`config.mk`:
```
export PLATFORM = asap7
export DESIGN_NAME = encoder_4_to_2_seq
export DESIGN_NICKNAME = d
export VERILOG_FILES = /design/src/rtl/enc_pkg.sv /design/src/rtl/enc_pick4.sv /design/src/rtl/encoder_4_to_2_seq.sv
export SDC_FILE = /design/constraint.sdc
export NUM_CORES = 1
export LEC_CHECK = 0
export BUFFER_PORTS_ARGS = -buffer_cell BUFx2_ASAP7_75t_R
export CORE_AREA = 1 1 5.1 5.3
export CORNER = BC
export CTS_CLUSTER_SIZE = 8
export DETAILED_ROUTE_END_ITERATION = 10
export DIE_AREA = 0 0 6.1 6.3
export PLACE_DENSITY = 0.61
export REMOVE_ABC_BUFFERS = 1
export SYNTH_ARGS = -nofsm -noshare
export SYNTH_HDL_FRONTEND = slang
export SYNTH_SLANG_ARGS = --single-unit
```
`constraint.sdc`:
```
# times in ps, capacitances in fF
create_clock -name clk -period 140 [get_ports clk]
set_input_delay 28 -clock clk [delete_from_list [all_inputs] [get_ports clk]]
set_output_delay 28 -clock clk [all_outputs]
set_load 3 [all_outputs]
```
`src/rtl/enc_pkg.sv`:
```
// Shared constants and helpers for the registered 4-to-2 priority encoder.
package enc_pkg;

  localparam int unsigned NUM_REQ = 4;
  localparam int unsigned CODE_W  = 2;

  // Expand a 2-bit code into its 4-bit one-hot request mask.
  function automatic logic [NUM_REQ-1:0] onehot(input logic [CODE_W-1:0] code);
    logic [NUM_REQ-1:0] mask;
    mask = '0;
    mask[code] = 1'b1;
    return mask;
  endfunction

endpackage

```
`src/rtl/enc_pick4.sv`:
```
// Combinational 4-way picker: searches cand downward from index start, wrapping
// from 0 back to 3, and reports the first set index.
module enc_pick4
  import enc_pkg::*;
(
  input  logic [NUM_REQ-1:0] cand,
  input  logic [CODE_W-1:0]  start,
  output logic [CODE_W-1:0]  sel,
  output logic               any
);

  // Descending search with wrap; the first hit wins.
  always_comb begin
    logic [CODE_W-1:0] idx;
    sel = '0;
    any = 1'b0;
    idx = '0;
    for (int i = 0; i < NUM_REQ; i++) begin
      idx = start - i[CODE_W-1:0];
      if (!any && cand[idx]) begin
        sel = idx;
        any = 1'b1;
      end
    end
  end

endmodule

```
`src/rtl/encoder_4_to_2_seq.sv`:
```
// Registered 4-to-2 priority encoder with request capture and a valid/ready
// output. Requests are level-sampled into a pending set and granted one per
// transfer. Define ENCODER_RR_EN for round-robin priority; otherwise index 3
// always wins.
module encoder_4_to_2_seq
  import enc_pkg::*;
(
  input  logic               clk,
  input  logic               rst,
  input  logic [NUM_REQ-1:0] req,
  input  logic               ready,
  output logic [CODE_W-1:0]  code,
  output logic               valid,
  output logic [NUM_REQ-1:0] pending,
  output logic               overrun
);

  logic [NUM_REQ-1:0] pend_q;
  logic [CODE_W-1:0]  code_q;
  logic               valid_q;
  logic               overrun_q;

  logic [NUM_REQ-1:0] cand;
  logic [CODE_W-1:0]  start;
  logic [CODE_W-1:0]  sel;
  logic               any;
  logic               free;
  logic               load;
  logic [NUM_REQ-1:0] pend_d;

`ifdef ENCODER_RR_EN
  logic [CODE_W-1:0] ptr_q;

  // Round-robin pointer: next search begins just below the last grant.
  always_ff @(posedge clk or posedge rst) begin
    if (rst) begin
      ptr_q <= 2'b11;
    end else if (load) begin
      ptr_q <= sel - 2'd1;
    end
  end

  assign start = ptr_q;
`else
  assign start = 2'b11;
`endif

  enc_pick4 u_pick (
    .cand  (cand),
    .start (start),
    .sel   (sel),
    .any   (any)
  );

  // Candidate set, load decision and next pending set; a same-cycle request
  // for the granted index is absorbed by that grant.
  always_comb begin
    cand   = pend_q | req;
    free   = !valid_q || ready;
    load   = free && any;
    pend_d = cand & ~(load ? onehot(sel) : '0);
  end

  // Output, pending and overrun registers.
  always_ff @(posedge clk or posedge rst) begin
    if (rst) begin
      pend_q    <= '0;
      code_q    <= '0;
      valid_q   <= 1'b0;
      overrun_q <= 1'b0;
    end else begin
      pend_q    <= pend_d;
      overrun_q <= |(req & pend_q);
      if (load) begin
        code_q <= sel;
      end
      if (free) begin
        valid_q <= any;
      end
    end
  end

  assign code    = code_q;
  assign valid   = valid_q;
  assign pending = pend_q;
  assign overrun = overrun_q;

endmodule
```
`asap7_excerpts/config.mk`:
```
# Some lines of asap7/config.mk
# The design's config.mk overrides what is set with ?=.
export DONT_USE_CELLS          = *x1p*_ASAP7* *xp*_ASAP7*
export DONT_USE_CELLS          += SDF* ICG*
export PLACE_DENSITY ?= 0.60
export MIN_ROUTING_LAYER       ?= M2
export MIN_CLK_ROUTING_LAYER   ?= M4
export MAX_ROUTING_LAYER       ?= M7
```
`asap7_excerpts/tech.lef`:
```
# Some lines of asap7/lef/asap7_tech_1x_201209.lef
LAYER M2
  TYPE ROUTING ;
  DIRECTION HORIZONTAL ;
  WIDTH 0.018 ;
  PITCH 0.045 0.036 ;
END M2
LAYER M3
  TYPE ROUTING ;
  DIRECTION VERTICAL ;
  PITCH 0.036 ;
  WIDTH 0.018 ;
END M3
LAYER M4
  TYPE ROUTING ;
  DIRECTION HORIZONTAL ;
  PITCH 0.048 ;
  WIDTH 0.024 ;
END M4
LAYER M5
  TYPE ROUTING ;
  DIRECTION VERTICAL ;
  PITCH 0.048 ;
  WIDTH 0.024 ;
END M5
LAYER M6
  TYPE ROUTING ;
  DIRECTION HORIZONTAL ;
  PITCH 0.064 ;
  WIDTH 0.032 ;
END M6
LAYER M7
  TYPE ROUTING ;
  DIRECTION VERTICAL ;
  PITCH 0.064 ;
  WIDTH 0.032 ;
  TYPE ROUTING ;
  DIRECTION VERTICAL ;
END M7
# Some lines of asap7/lef/asap7sc7p5t_28_R_1x_220121a.lef
SITE asap7sc7p5t
  CLASS CORE ;
  SIZE 0.054 BY 0.270 ;
END asap7sc7p5t
```
`asap7_excerpts/setRC.tcl`:
```
# Some lines of asap7/setRC.tcl
# kohm/um and fF/um, for estimates until the routed wires are extracted.
set_layer_rc -layer M2 -resistance 4.62311E-02 -capacitance 1.84542E-01
set_layer_rc -layer M3 -resistance 3.63251E-02 -capacitance 1.53955E-01
set_layer_rc -layer M4 -resistance 2.03083E-02 -capacitance 1.89434E-01
set_layer_rc -layer M5 -resistance 1.93005E-02 -capacitance 1.71593E-01
set_layer_rc -layer M6 -resistance 1.18619E-02 -capacitance 1.76146E-01
set_layer_rc -layer M7 -resistance 1.25311E-02 -capacitance 1.47030E-01
set_wire_rc -signal -resistance 3.23151E-02 -capacitance 1.73323E-01
set_wire_rc -clock -resistance 5.13971E-02 -capacitance 1.44549E-01
```
`asap7_excerpts/cells.lib`:
```
/* An excerpt, not the whole library; the values are those that the flow read. It holds, for a
   selection of cell families, the type with the most instances after synthesis of the first run.
   Some cells of the worst setup path after layout of the first run are included. Some of that
   path's arcs have their delay table, in full. All files have the units and conditions of the
   first. Everything else is left out. */
/* asap7/lib/NLDM/asap7sc7p5t_INVBUF_RVT_FF_nldm_220122.lib.gz */
library (asap7sc7p5t_INVBUF_RVT_FF_nldm_211120) {
  delay_model : table_lookup;
  capacitive_load_unit (1,ff);
  leakage_power_unit : "1pW";
  time_unit : "1ps";
  voltage_unit : "1V";
  nom_temperature : 0;
  nom_voltage : 0.77;
  operating_conditions (PVT_0P77V_0C) {
    process : 1;
    temperature : 0;
    voltage : 0.77;
  }
  lu_table_template (delay_template_7x7_x1) {
    variable_1 : input_net_transition;
    variable_2 : total_output_net_capacitance;
  }
  cell (BUFx2_ASAP7_75t_R) {
    area : 0.0729;
    pin (Y) {
      direction : output;
      function : "A";
      timing () {
        related_pin : "A";
        timing_sense : positive_unate;
        timing_type : combinational;
        cell_rise (delay_template_7x7_x1) {
          index_1 ("5, 10, 20, 40, 80, 160, 320");
          index_2 ("1.44, 2.88, 5.76, 11.52, 23.04, 46.08, 92.16");
          values ( \
            "12.833, 15.1458, 19.2469, 27.0069, 42.2618, 72.6543, 133.354", \
            "14.375, 16.6819, 20.7855, 28.5441, 43.7948, 74.1835, 134.892", \
            "17.1077, 19.4002, 23.4934, 31.2509, 46.5124, 76.8973, 137.61", \
            "20.8177, 23.184, 27.2907, 35.1222, 50.3904, 80.7705, 141.482", \
            "25.6039, 28.1015, 32.3042, 40.0777, 55.4388, 85.8452, 146.558", \
            "31.6728, 34.398, 38.8072, 46.5747, 61.8341, 92.0182, 152.527", \
            "38.4882, 41.6179, 46.4592, 54.3858, 69.8277, 100.137, 160.306" \
          );
        }
      }
    }
    pin (A) {
      direction : input;
      capacitance : 0.577042;
      rise_capacitance : 0.577042;
      fall_capacitance : 0.576706;
    }
  }
  cell (INVx1_ASAP7_75t_R) {
    area : 0.04374;
    leakage_power () {
      value : 32.6162;
    }
    pin (Y) {
      direction : output;
      function : "!A";
      timing () {
        related_pin : "A";
        timing_sense : negative_unate;
        timing_type : combinational;
        cell_rise (delay_template_7x7_x1) {
          index_1 ("5, 10, 20, 40, 80, 160, 320");
          index_2 ("0.72, 1.44, 2.88, 5.76, 11.52, 23.04, 46.08");
          values ( \
            "5.14806, 7.10554, 10.9386, 18.4988, 33.611, 63.8098, 124.057", \
            "6.61307, 8.77241, 12.5882, 20.1878, 35.2695, 65.3812, 125.717", \
            "8.68634, 11.5546, 16.0743, 23.6779, 38.7117, 68.7532, 129.057", \
            "11.5826, 15.3862, 21.4407, 30.6086, 45.8807, 76.0423, 136.01", \
            "15.5679, 20.7902, 28.861, 41.2033, 59.6935, 89.9615, 149.886", \
            "21.3729, 28.3053, 39.0587, 55.8996, 80.5968, 117.616, 178.899", \
            "30.1036, 39.2435, 53.6985, 75.924, 109.691, 159.007, 233.942" \
          );
        }
      }
    }
    pin (A) {
      direction : input;
      capacitance : 0.683716;
      rise_capacitance : 0.683678;
      fall_capacitance : 0.683716;
    }
  }
}
/* asap7/lib/NLDM/asap7sc7p5t_OA_RVT_FF_nldm_211120.lib.gz */
library (asap7sc7p5t_OA_RVT_FF_nldm_211120) {
  cell (OA21x2_ASAP7_75t_R) {
    area : 0.10206;
    leakage_power () {
      value : 118.393;
    }
    pin (Y) {
      direction : output;
      function : "(A1 * B) + (A2 * B)";
    }
    pin (A1) {
      direction : input;
      capacitance : 0.618357;
      rise_capacitance : 0.61012;
      fall_capacitance : 0.618357;
    }
    pin (A2) {
      direction : input;
      capacitance : 0.64849;
      rise_capacitance : 0.64849;
      fall_capacitance : 0.648421;
    }
    pin (B) {
      direction : input;
      capacitance : 0.636321;
      rise_capacitance : 0.636321;
      fall_capacitance : 0.629252;
    }
  }
}
/* asap7/lib/NLDM/asap7sc7p5t_SIMPLE_RVT_FF_nldm_211120.lib.gz */
library (asap7sc7p5t_SIMPLE_RVT_FF_nldm_250407) {
  cell (AND2x2_ASAP7_75t_R) {
    area : 0.08748;
    cell_leakage_power : 91.3895;
    leakage_power () {
      value : 91.3895;
    }
    pin (Y) {
      direction : output;
      function : "(A * B)";
    }
    pin (A) {
      direction : input;
      capacitance : 0.565527;
      rise_capacitance : 0.565527;
      fall_capacitance : 0.554236;
    }
    pin (B) {
      direction : input;
      capacitance : 0.577011;
      rise_capacitance : 0.576139;
      fall_capacitance : 0.577011;
    }
  }
  cell (OR2x2_ASAP7_75t_R) {
    area : 0.08748;
    cell_leakage_power : 106.799;
    leakage_power () {
      value : 106.799;
    }
    pin (Y) {
      direction : output;
      function : "(A) + (B)";
    }
    pin (A) {
      direction : input;
      capacitance : 0.574119;
      rise_capacitance : 0.561511;
      fall_capacitance : 0.574119;
    }
    pin (B) {
      direction : input;
      capacitance : 0.572042;
      rise_capacitance : 0.572042;
      fall_capacitance : 0.571471;
    }
  }
}
/* asap7/lib/NLDM/asap7sc7p5t_SEQ_RVT_FF_nldm_220123.lib */
library (asap7sc7p5t_SEQ_RVT_FF_nldm_220123) {
  lu_table_template (delay_template_7x7) {
    variable_1 : input_net_transition;
    variable_2 : total_output_net_capacitance;
  }
  cell (DFFASRHQNx1_ASAP7_75t_R) {
    area : 0.37908;
    leakage_power () {
      value : 190.671;
    }
    pin (QN) {
      direction : output;
      function : "IQN";
      timing () {
        related_pin : "CLK";
        timing_sense : non_unate;
        timing_type : rising_edge;
        cell_fall (delay_template_7x7) {
          index_1 ("5, 10, 20, 40, 80, 160, 320");
          index_2 ("0.72, 1.44, 2.88, 5.76, 11.52, 23.04, 46.08");
          values ( \
            "36.5224, 40.4407, 46.7566, 56.3899, 71.9257, 99.6584, 153.253", \
            "38.0546, 41.9779, 48.2945, 57.9249, 73.4601, 101.169, 154.744", \
            "40.8568, 44.7739, 51.0991, 60.73, 76.2625, 103.966, 157.508", \
            "45.0069, 48.9207, 55.2367, 64.8754, 80.4174, 108.155, 161.747", \
            "50.5199, 54.4289, 60.7485, 70.3828, 85.9414, 113.695, 167.257", \
            "57.7569, 61.6462, 67.9493, 77.5765, 93.1119, 120.851, 174.49", \
            "66.8251, 70.6945, 76.9778, 86.5942, 102.135, 129.85, 183.41" \
          );
        }
      }
    }
    pin (CLK) {
      direction : input;
      capacitance : 0.503152;
      rise_capacitance : 0.503152;
      fall_capacitance : 0.502958;
    }
    pin (D) {
      direction : input;
      capacitance : 0.623429;
      rise_capacitance : 0.623429;
      fall_capacitance : 0.620511;
    }
    pin (RESETN) {
      direction : input;
      capacitance : 0.802909;
      rise_capacitance : 0.802909;
      fall_capacitance : 0.800303;
    }
    pin (SETN) {
      direction : input;
      capacitance : 1.16446;
      rise_capacitance : 1.16211;
      fall_capacitance : 1.16446;
    }
    ff (IQN,IQNN) {
      clear : "!SETN";
      clocked_on : "CLK";
      next_state : "!D";
      preset : "!RESETN";
    }
  }
}
```
* Cells and area after synthesis of the first run, for the excerpt's cell types
** Instances and area
- DFFASRHQNx1 :: count 8, area 3.033 µm²
- INVx1 :: count 7, area 0.306 µm²
- OA21x2 :: count 3, area 0.306 µm²
- OR2x2 :: count 3, area 0.262 µm²
- AND2x2 :: count 2, area 0.175 µm²
- types not in the excerpt (15) :: count 17, area 1.750 µm²
- total :: count 40, area 5.832 µm²

* Worst setup path after layout of the first run, arc by arc
Extracted parasitics: loads include the wires, and delays are computed at the effective capacitance, not at the whole load.
** Start of the path
- Kind :: register to output
- Clock arrival at the launching flip-flop :: 26.9 ps
** Arc by arc
- DFFASRHQNx1 :: arc CLK->QN, transitions rise->fall, wire delay to the input 0.0 ps, slew at the input 11.1 ps, load 2.87 fF, cell delay 48.3 ps
- INVx1 :: arc A->Y, transitions fall->rise, wire delay to the input 0.5 ps, slew at the input 27.3 ps, load 1.27 fF, cell delay 12.2 ps
- BUFx2 :: arc A->Y, transitions rise->rise, wire delay to the input 0.1 ps, slew at the input 14.6 ps, load 3.13 fF, cell delay 18.2 ps
** At the end point
- Arrival time :: 106.4 ps
- Data required time :: 112.0 ps
- Slack :: 5.6 ps

==> results of run 1 <==
[state kept, by name (all words and copies together) (netlist names)]
signal / cells
pending: 4
valid: 1
code: 2
overrun: 1
[power by group]
| part | internal [mW] | total [mW] | leakage (nW) | switching, mW |
|---|---|---|---|---|
| clock | 0.0287 | 0.0573 | 0.130 | 0.0286 |
| sequential | 0.0790 | 0.0819 | 1.00 | 0.00291 |
| combinational | 0.0189 | 0.0400 | 3.09 | 0.0211 |
[area by class of cell]
class | instances | area [µm²] | share of cell area
Timing Repair Buffer | 14 | 1.021 | 0.1237
Inverter | 10 | 0.5103 | 0.06184
Sequential cell | 8 | 3.033 | 0.3675
Tie cell | 8 | 0.3499 | 0.04240
Tap cell | 30 | 0.8748 | 0.1060
Clock buffer | 3 | 0.2187 | 0.02650
Multi-Input combinational cell | 21 | 2.245 | 0.2721
[kinds of logic (layout without fill, tap and decap cells)]
logic type      after synthesis  after routing  share of synthesized area
compound gates               10             10                     0.2000
buf+inv                      10             27                    0.08750
flops                         8              8                     0.5200
other cells                   1              8                   0.007500
simple gates                 11             11                     0.1850
[critical path, stage by stage (launching register included)]
cell and delay (ps):
DFFASRHQNx1 48, INVx1 12, BUFx2 18
[stage by stage]
stage / cells / instance area [µm²]
after CTS: 94 / 8.252
after floorplan: 47 / 6.138
final: 94 / 8.252
after detailed placement: 91 / 8.034
after global routing: 94 / 8.252
after global placement: 91 / 8.034
[how the worst min path moves through the flow]
| stage | slack (ps) | startpoint | end | cells after the start |
|---|---|---|---|---|
| 6_report | 10 | rst | overrun | 2 |
| 3_3_place_gp | 38 | rst | overrun | 2 |
| 5_1_grt | 10 | rst | overrun | 2 |
| 4_1_cts | 10 | rst | overrun | 2 |
| 3_5_place_dp | 38 | rst | overrun | 2 |
| 2_1_floorplan | 25 | rst | code[0] | 1 |
[layout by cell type (no fill, tap or decap), drive strengths merged]
master     count
BUF           17
INV           10
DFFASRHQN      8
TIEHI          8
OR2            4
OA21           3
NAND2          2
AND2           2
AO21           2
OR4            1
NOR2           1
OR3            1
OAI21          1
OA211          1
OA22           1
AO22           1
AO221          1
[layer usage]
layer | vias up | routed length, µm | track usage
M3 | 26 | 45 | 0.06103
M2 | 219 | 35 | 0.06432
M6 | 0 | 0 | 0
M1 | 167 | - | -
M4 | 12 | 12 | 0.02294
M7 | - | 0 | 0
M5 | 0 | 7 | 0.02612
==> flow_metrics.tcl, run 1 <==
set metrics [dict create \
    status "completed" \
    p_leak_nw 4.220 \
    synth.top_cells.by_count "8 x DFFASRHQNx1, 7 x INVx1, 3 x OA21x2, 3 x OR2x2" \
    period_share 0.9597 \
    ff2ff_path_depth 4 \
    clock.fmax_mhz 7443 \
    yosysSeqAreaShare 0.5200 \
    tightest_slew_ps 49.39 \
    ys_ff_latch 8 \
    grt_pass1_vias 401 \
    yosysUniqueCellTypes 20 \
    wire_per_inst_um 1.064 \
    hold_ws_ps 9.582 \
    clock_latency_ps 27 \
    grt_pass1_wl_um 160 \
    vias 424 \
    maxSlewViolCount 0 \
    place_congestion 0.4788 \
    synthTopCellsByArea "DFFASRHQNx1 52%, INVx1 5.3%, OA21x2 5.3%" \
    relSlewSlack 0.8457 \
    cp_max_fo 3 \
    finalHoldViolCount 0 \
    cts_tree "done" \
    htreeDepth 1 \
    ctsHoldBuffers 0 \
    coreArea_um2 16.40 \
    fill_cells 91 \
    worstSetupStartpoint "pending[2]" \
    p_total_mw 0.1793 \
    io_pins 15 \
    synthArstFlopShare 1.000 \
    syn_to_final_growth_pct 41.50 \
    antennaDiodeCount 0 \
    finalWorstSetupSlack_ps 5.648 \
    synth_cells 40 \
    synth.most_common_cell "DFFASRHQNx1" \
    grt_overflow 0 \
    synth_top_area_share 0.5200 \
    setup_viol 0 \
    grt_max_degree 9 \
    r2r-end "code[0]" \
    worstSetupPathType "reg2out" \
    dieArea_um2 38.43 \
    r2r_setup_slack_ps 13 \
    pre_cts_slack_ps 14.66 \
    synth_area_leader_cell "DFFASRHQNx1" \
    ir_worst_vdd_mv 4.105 \
    drt_iter0_drc 0 \
    cts_resized 0 \
    critPathLaunchType "register" \
    cts-root-buf "BUFx2" \
    drt_wl_total_um 100 \
    powerDensity_nw_per_um2 21730 \
    firstDrtPassIters 1 \
    utilization 0.5031 \
    rows 15 \
    end_kind "output port" \
    postCtsSetupBuffers 0 \
    port_buffers 14 \
    finalCriticalPeriod_ps 134.4 \
    syn_avg_cell_area_um2 0.1458 \
    dp.final_hpwl_um 83.60 \
    drive_gt1_frac 0.5313 \
    grtUsageTotal 0.03490 \
    maxCapViolCount 0 \
    initial_core_util 0.3556 \
    drc 0 \
    clockBufferDepth 2 \
    synth_ff_type "DFFASRHQNx1" \
    final_antenna_net_count 0 \
    r2r_start "pending[1]" \
    die_w_um 6.100 \
    endpoint "pending[2]" \
    critical_path_arrival_ps 106 \
    rsz0062_at_grt "false" \
    cts.clk_slew.worst_paths_ps 12 \
    netlist_area_um2 5.832 \
    timing.setup.tns_ps 0 \
    layout.nets 73 \
    holdCritPathClass "in2async" \
    crit_required_ps 112 \
    die_y_um 6.300 \
    cts_buffers 3 \
    finClkSkew_ps 1.470 \
    synth_warnings 1 \
    numClockSinks 8 \
    viasPerCell 4.511 \
]
No activity file was read; power rests on OpenSTA's default activity.
==> inputs of run 2 (changes only) <==
--- a/config.mk
+++ b/config.mk
@@ -11,7 +11,7 @@
 export CTS_CLUSTER_SIZE = 8
 export DETAILED_ROUTE_END_ITERATION = 10
 export DIE_AREA = 0 0 6.1 6.3
-export PLACE_DENSITY = 0.61
+export PLACE_DENSITY = 0.62
 export REMOVE_ABC_BUFFERS = 1
 export SYNTH_ARGS = -nofsm -noshare
 export SYNTH_HDL_FRONTEND = slang
==> constraint.sdc (replaced) <==
# times in ps, capacitances in fF
create_clock -name clk -period 157 [get_ports clk]
set_input_delay 31.4 -clock clk [delete_from_list [all_inputs] [get_ports clk]]
set_output_delay 31.4 -clock clk [all_outputs]
set_load 3 [all_outputs]
==> run 2 against run 1 <==
Effect of this change: total power shrank 11%; design area is the same; cell count is the same; critical path type unchanged; clock power shrank 12%.
==> flow_metrics.tcl, run 2 (synthesized netlist as in run 1, its figures left out) <==
set metrics [dict create \
    status "completed" \
    finalHoldViolCount 0 \
    wire_per_inst_um 1.085 \
    cts_tree "done" \
    place_congestion 0.4897 \
    seq_power_share 0.458 \
    ff2ff_path_depth 4 \
    timing.setup.tns_ps 0 \
    layout.nets 73 \
    die_y_um 6.300 \
    wl_m2_um 38 \
    critPathLaunchType "register" \
    postCtsSetupBuffers 0 \
    finClkSkew_ps 1.196 \
    viasPerCell 4.447 \
    cts-root-buf "BUFx2" \
    clock.fmax_mhz 7321 \
    fill_cells 105 \
    grtUsageTotal 0.03683 \
    final_antenna_net_count 0 \
    io_pins 15 \
    period_share 0.8700 \
    comb_power_share 0.224 \
    holdCritPathClass "in2async" \
    setup_viol 0 \
    most-common-layout-cells "17 x BUFx2, 8 x DFFASRHQNx1, 8 x TIEHIx1" \
    worstSetupPathType "reg2out" \
    cp_max_fo 3 \
    drt_iter0_drc 14 \
    dieArea_um2 38.43 \
    largest_reg_flops 4 \
    powerDensity_nw_per_um2 19320 \
    finalCriticalPeriod_ps 136.6 \
    final-seq-area_um2 3.033 \
    drive_gt1_frac 0.5313 \
    wl_m4_um 12 \
    maxCapViolCount 0 \
    drt_wl_total_um 102 \
    drc 0 \
    antennaDiodeCount 0 \
    crit_required_ps 126 \
    clock_latency_ps 27 \
    grt_overflow 0 \
    firstDrtPassIters 2 \
    initial_core_util 0.3556 \
    cts_resized 0 \
    p_leak_nw 4.220 \
    dp.final_hpwl_um 84.40 \
    critical_path_arrival_ps 105 \
    numClockSinks 8 \
    p_sw_mw 0.04651 \
    m3_length_um 44 \
    syn_to_final_growth_pct 41.50 \
    multi_input_area_um2 2.245 \
    maxSlewViolCount 0 \
    cts_buffers 3 \
    tightest_slew_ps 50.26 \
    sw_frac_of_total 0.2917 \
    die_w_um 6.100 \
    instances_no_fill 94 \
    port_buffers 14 \
    ir_worst_vdd_mv 4.445 \
    end_kind "output port" \
    rows 15 \
    coreArea_um2 16.40 \
    p_clk_frac 0.318 \
    htreeDepth 1 \
    cts.clk_slew.worst_paths_ps 11 \
    clockBufferDepth 2 \
    relSlewSlack 0.8429 \
    utilization 0.5031 \
    rsz0062_at_grt "false" \
    final_common_cell "BUFx2" \
    vias 418 \
    internal-power_mw 0.1129 \
    grt_pass1_wl_um 172 \
    grt_max_degree 9 \
    grt_pass1_vias 431 \
    ctsHoldBuffers 0 \
    placed_cells 91 \
]
## run 2: cell counts in the layout (fill, tap and decap cells not counted)
Identical to the previous run, type by type.
## run 2: through the flow
stage	power, mW	hold slack (ps)	area (µm²)	setup WS, ps
after floorplan	0.09905	28.67	6.138	30.32
after global placement	0.1104	41.79	8.034	32.94
after detailed placement	0.1105	41.53	8.034	31.33
after CTS	0.1608	13.37	8.252	19.56
after global routing	0.1653	13.95	8.252	15.64
final	0.1594	13.74	8.252	20.41
## run 2: area by class of cell
class,instances,share of cell area
tap,30,0.1060
clock buffer,3,0.02650
sequential,8,0.3675
multi-input combinational,21,0.2721
tie,8,0.04240
timing repair buffer,14,0.1237
inverter,10,0.06184
## run 2: power groups by stage
stage          registers [mW]  logic (mW)  clock network, mW
5_1_grt                0.0733      0.0378             0.0542
6_report               0.0730      0.0358             0.0506
3_3_place_gp           0.0744      0.0360                  0
3_5_place_dp           0.0745      0.0360                  0
2_1_floorplan          0.0741      0.0250                  0
4_1_cts                0.0731      0.0361             0.0516
## run 2: worst paths after layout
check / from / to / slack [ps]
hold / removal: rst / pending[3] / 14
min in group clk: req[0] / pending[0] / 20
setup / recovery: pending[2] / pending[2] / 20
max in group asynchronous: rst / valid / 134
hold reg to reg: code[1] / code[1] / 48
setup reg to reg: pending[1] / code[0] / 30
## run 2: worst max-delay path: stages, from the launching register on
cell and delay (ps):
DFFASRHQNx1 47, INVx1 12, BUFx2 18
## run 2: per-layer routing
metal  track usage  vias up  share of wire
M1               -      167              -
M2         0.06950      217           0.37
M3         0.06265       25           0.43
M4         0.02752        9           0.12
M5         0.02503        0          0.059
M6               0        0              0
M7               0        -              0
==> inputs of run 3 (changes only) <==
--- a/config.mk
+++ b/config.mk
@@ -11,7 +11,7 @@
 export CTS_CLUSTER_SIZE = 8
 export DETAILED_ROUTE_END_ITERATION = 10
 export DIE_AREA = 0 0 6.1 6.3
-export PLACE_DENSITY = 0.62
+export PLACE_DENSITY = 0.58
 export REMOVE_ABC_BUFFERS = 1
 export SYNTH_ARGS = -nofsm -noshare
 export SYNTH_HDL_FRONTEND = slang
==> run 3 against run 2 <==
Effect of this change: flip-flop and latch count is the same; largest cell class unchanged; combinational power is essentially flat; maximum frequency shrank 0.14%; critical path type unchanged; cell count is the same; design area is the same; sequential power is essentially flat; utilization is the same; sequential share of layout area is the same; clock skew is essentially flat; clock power is essentially flat; first-iteration DRC count shrank 64%; highest routed layer unchanged; setup slack lost 0.19 ps; largest power group unchanged.
==> flow_metrics.tcl, run 3 (synthesized netlist as in run 1, its figures left out) <==
set metrics [dict create \
    htreeDepth 1 \
    final_common_cell "BUFx2" \
    finalWorstSetupSlack_ps 20.22 \
    timing.setup.tns_ps 0 \
    wl_m4_um 10 \
    ctsHoldBuffers 0 \
    seq_power_share 0.459 \
    critical_path_arrival_ps 105 \
    r2r_setup_slack_ps 29 \
    pre_cts_slack_ps 31.50 \
    grt_pass1_wl_um 177 \
    place_congestion 0.4975 \
    grt_pass1_vias 447 \
    antennaDiodeCount 0 \
    initial_core_util 0.3556 \
    cts_buffers 3 \
    rsz0062_at_grt "false" \
    cts_resized 0 \
    syn_to_final_growth_pct 41.50 \
    vias 407 \
    powerDensity_nw_per_um2 19270 \
    clock.fmax_mhz 7311 \
    sw_frac_of_total 0.2898 \
    end_kind "output port" \
    m3_length_um 42 \
    cts.clk_slew.worst_paths_ps 11 \
    die_w_um 6.100 \
    tightest_slew_ps 48.41 \
    ir_worst_vdd_mv 4.013 \
    port_buffers 14 \
    grt_overflow 0 \
    die_y_um 6.300 \
    period_share 0.8712 \
    critPathLaunchType "register" \
    io_pins 15 \
    holdCritPathClass "in2async" \
    comb_power_share 0.224 \
    worstSetupPathType "reg2out" \
    p_clk_frac 0.317 \
    drt_wl_total_um 95 \
    finalHoldViolCount 0 \
    coreArea_um2 16.40 \
    finalCriticalPeriod_ps 136.8 \
    maxCapViolCount 0 \
    cts_tree "done" \
    dp.final_hpwl_um 83.30 \
    status "completed" \
    relSlewSlack 0.8487 \
    p_sw_mw 0.04608 \
    instances_no_fill 94 \
    placed_cells 91 \
    p_leak_nw 4.220 \
    final_antenna_net_count 0 \
    wire_per_inst_um 1.011 \
    most-common-layout-cells "17 x BUFx2, 8 x DFFASRHQNx1, 8 x TIEHIx1" \
    setup_viol 0 \
    finClkSkew_ps 1.161 \
    clockBufferDepth 2 \
    crit_required_ps 126 \
    numClockSinks 8 \
    p_total_mw 0.1590 \
    firstDrtPassIters 3 \
    layout.nets 73 \
    dieArea_um2 38.43 \
    internal-power_mw 0.1129 \
    rows 15 \
    viasPerCell 4.330 \
    clock_latency_ps 27 \
    maxSlewViolCount 0 \
    grtUsageTotal 0.03952 \
    drc 0 \
    largest_reg_flops 4 \
    drt_iter0_drc 5 \
    drive_gt1_frac 0.5313 \
    cp_max_fo 3 \
    cts-root-buf "BUFx2" \
    grt_max_degree 9 \
    postCtsSetupBuffers 0 \
    wl_m2_um 33 \
]
[run 3: final timing paths]
path / endpoint / depth (start not counted) / from
worst min register to register: code[1] / 2 / code[1]
worst min-delay path: overrun / 2 / rst
min in group clk: pending[0] / 2 / req[0]
worst max-delay path: pending[2] / 2 / pending[2]
max in group asynchronous: pending[1] / 2 / rst
worst max register to register: code[0] / 4 / pending[1]
[run 3: layout make-up]
| cell class | instances | area (µm²) |
|---|---|---|
| Clock buffer | 3 | 0.2187 |
| Inverter | 10 | 0.5103 |
| Tap cell | 30 | 0.8748 |
| Multi-Input combinational cell | 21 | 2.245 |
| Tie cell | 8 | 0.3499 |
| Sequential cell | 8 | 3.033 |
| Timing Repair Buffer | 14 | 1.021 |
| Fill cell | 92 | 8.150 |
[run 3: routing by layer]
metal | part of all wire | up-vias | global-route usage
M7 | 0 | - | 0
M6 | 0 | 0 | 0
M5 | 0.095 | 0 | 0.03700
M4 | 0.11 | 11 | 0.02638
M3 | 0.44 | 23 | 0.06509
M2 | 0.35 | 206 | 0.07047
M1 | - | 167 | -
[run 3: stage by stage]
stage	utilization	cell area, µm²	hold WS (ps)
finish	0.5031	8.252	13.17
global route	0.5031	8.252	14.03
CTS	0.5031	8.252	13.62
detailed placement	0.4898	8.034	41.78
global placement	0.4898	8.034	41.43
floorplan	-	6.138	28.67
[run 3: power groups by stage]
stage               clock network (mW)  registers [mW]  logic [mW]
global placement                     0          0.0744      0.0360
detailed placement                   0          0.0744      0.0360
CTS                             0.0518          0.0730      0.0361
floorplan                            0          0.0741      0.0250
finish                          0.0504          0.0730      0.0356
global route                    0.0544          0.0732      0.0378
[run 3: worst max-delay path: stages (launching register included)]
cell and delay (ps):
DFFASRHQNx1 48, INVx1 12, BUFx2 18
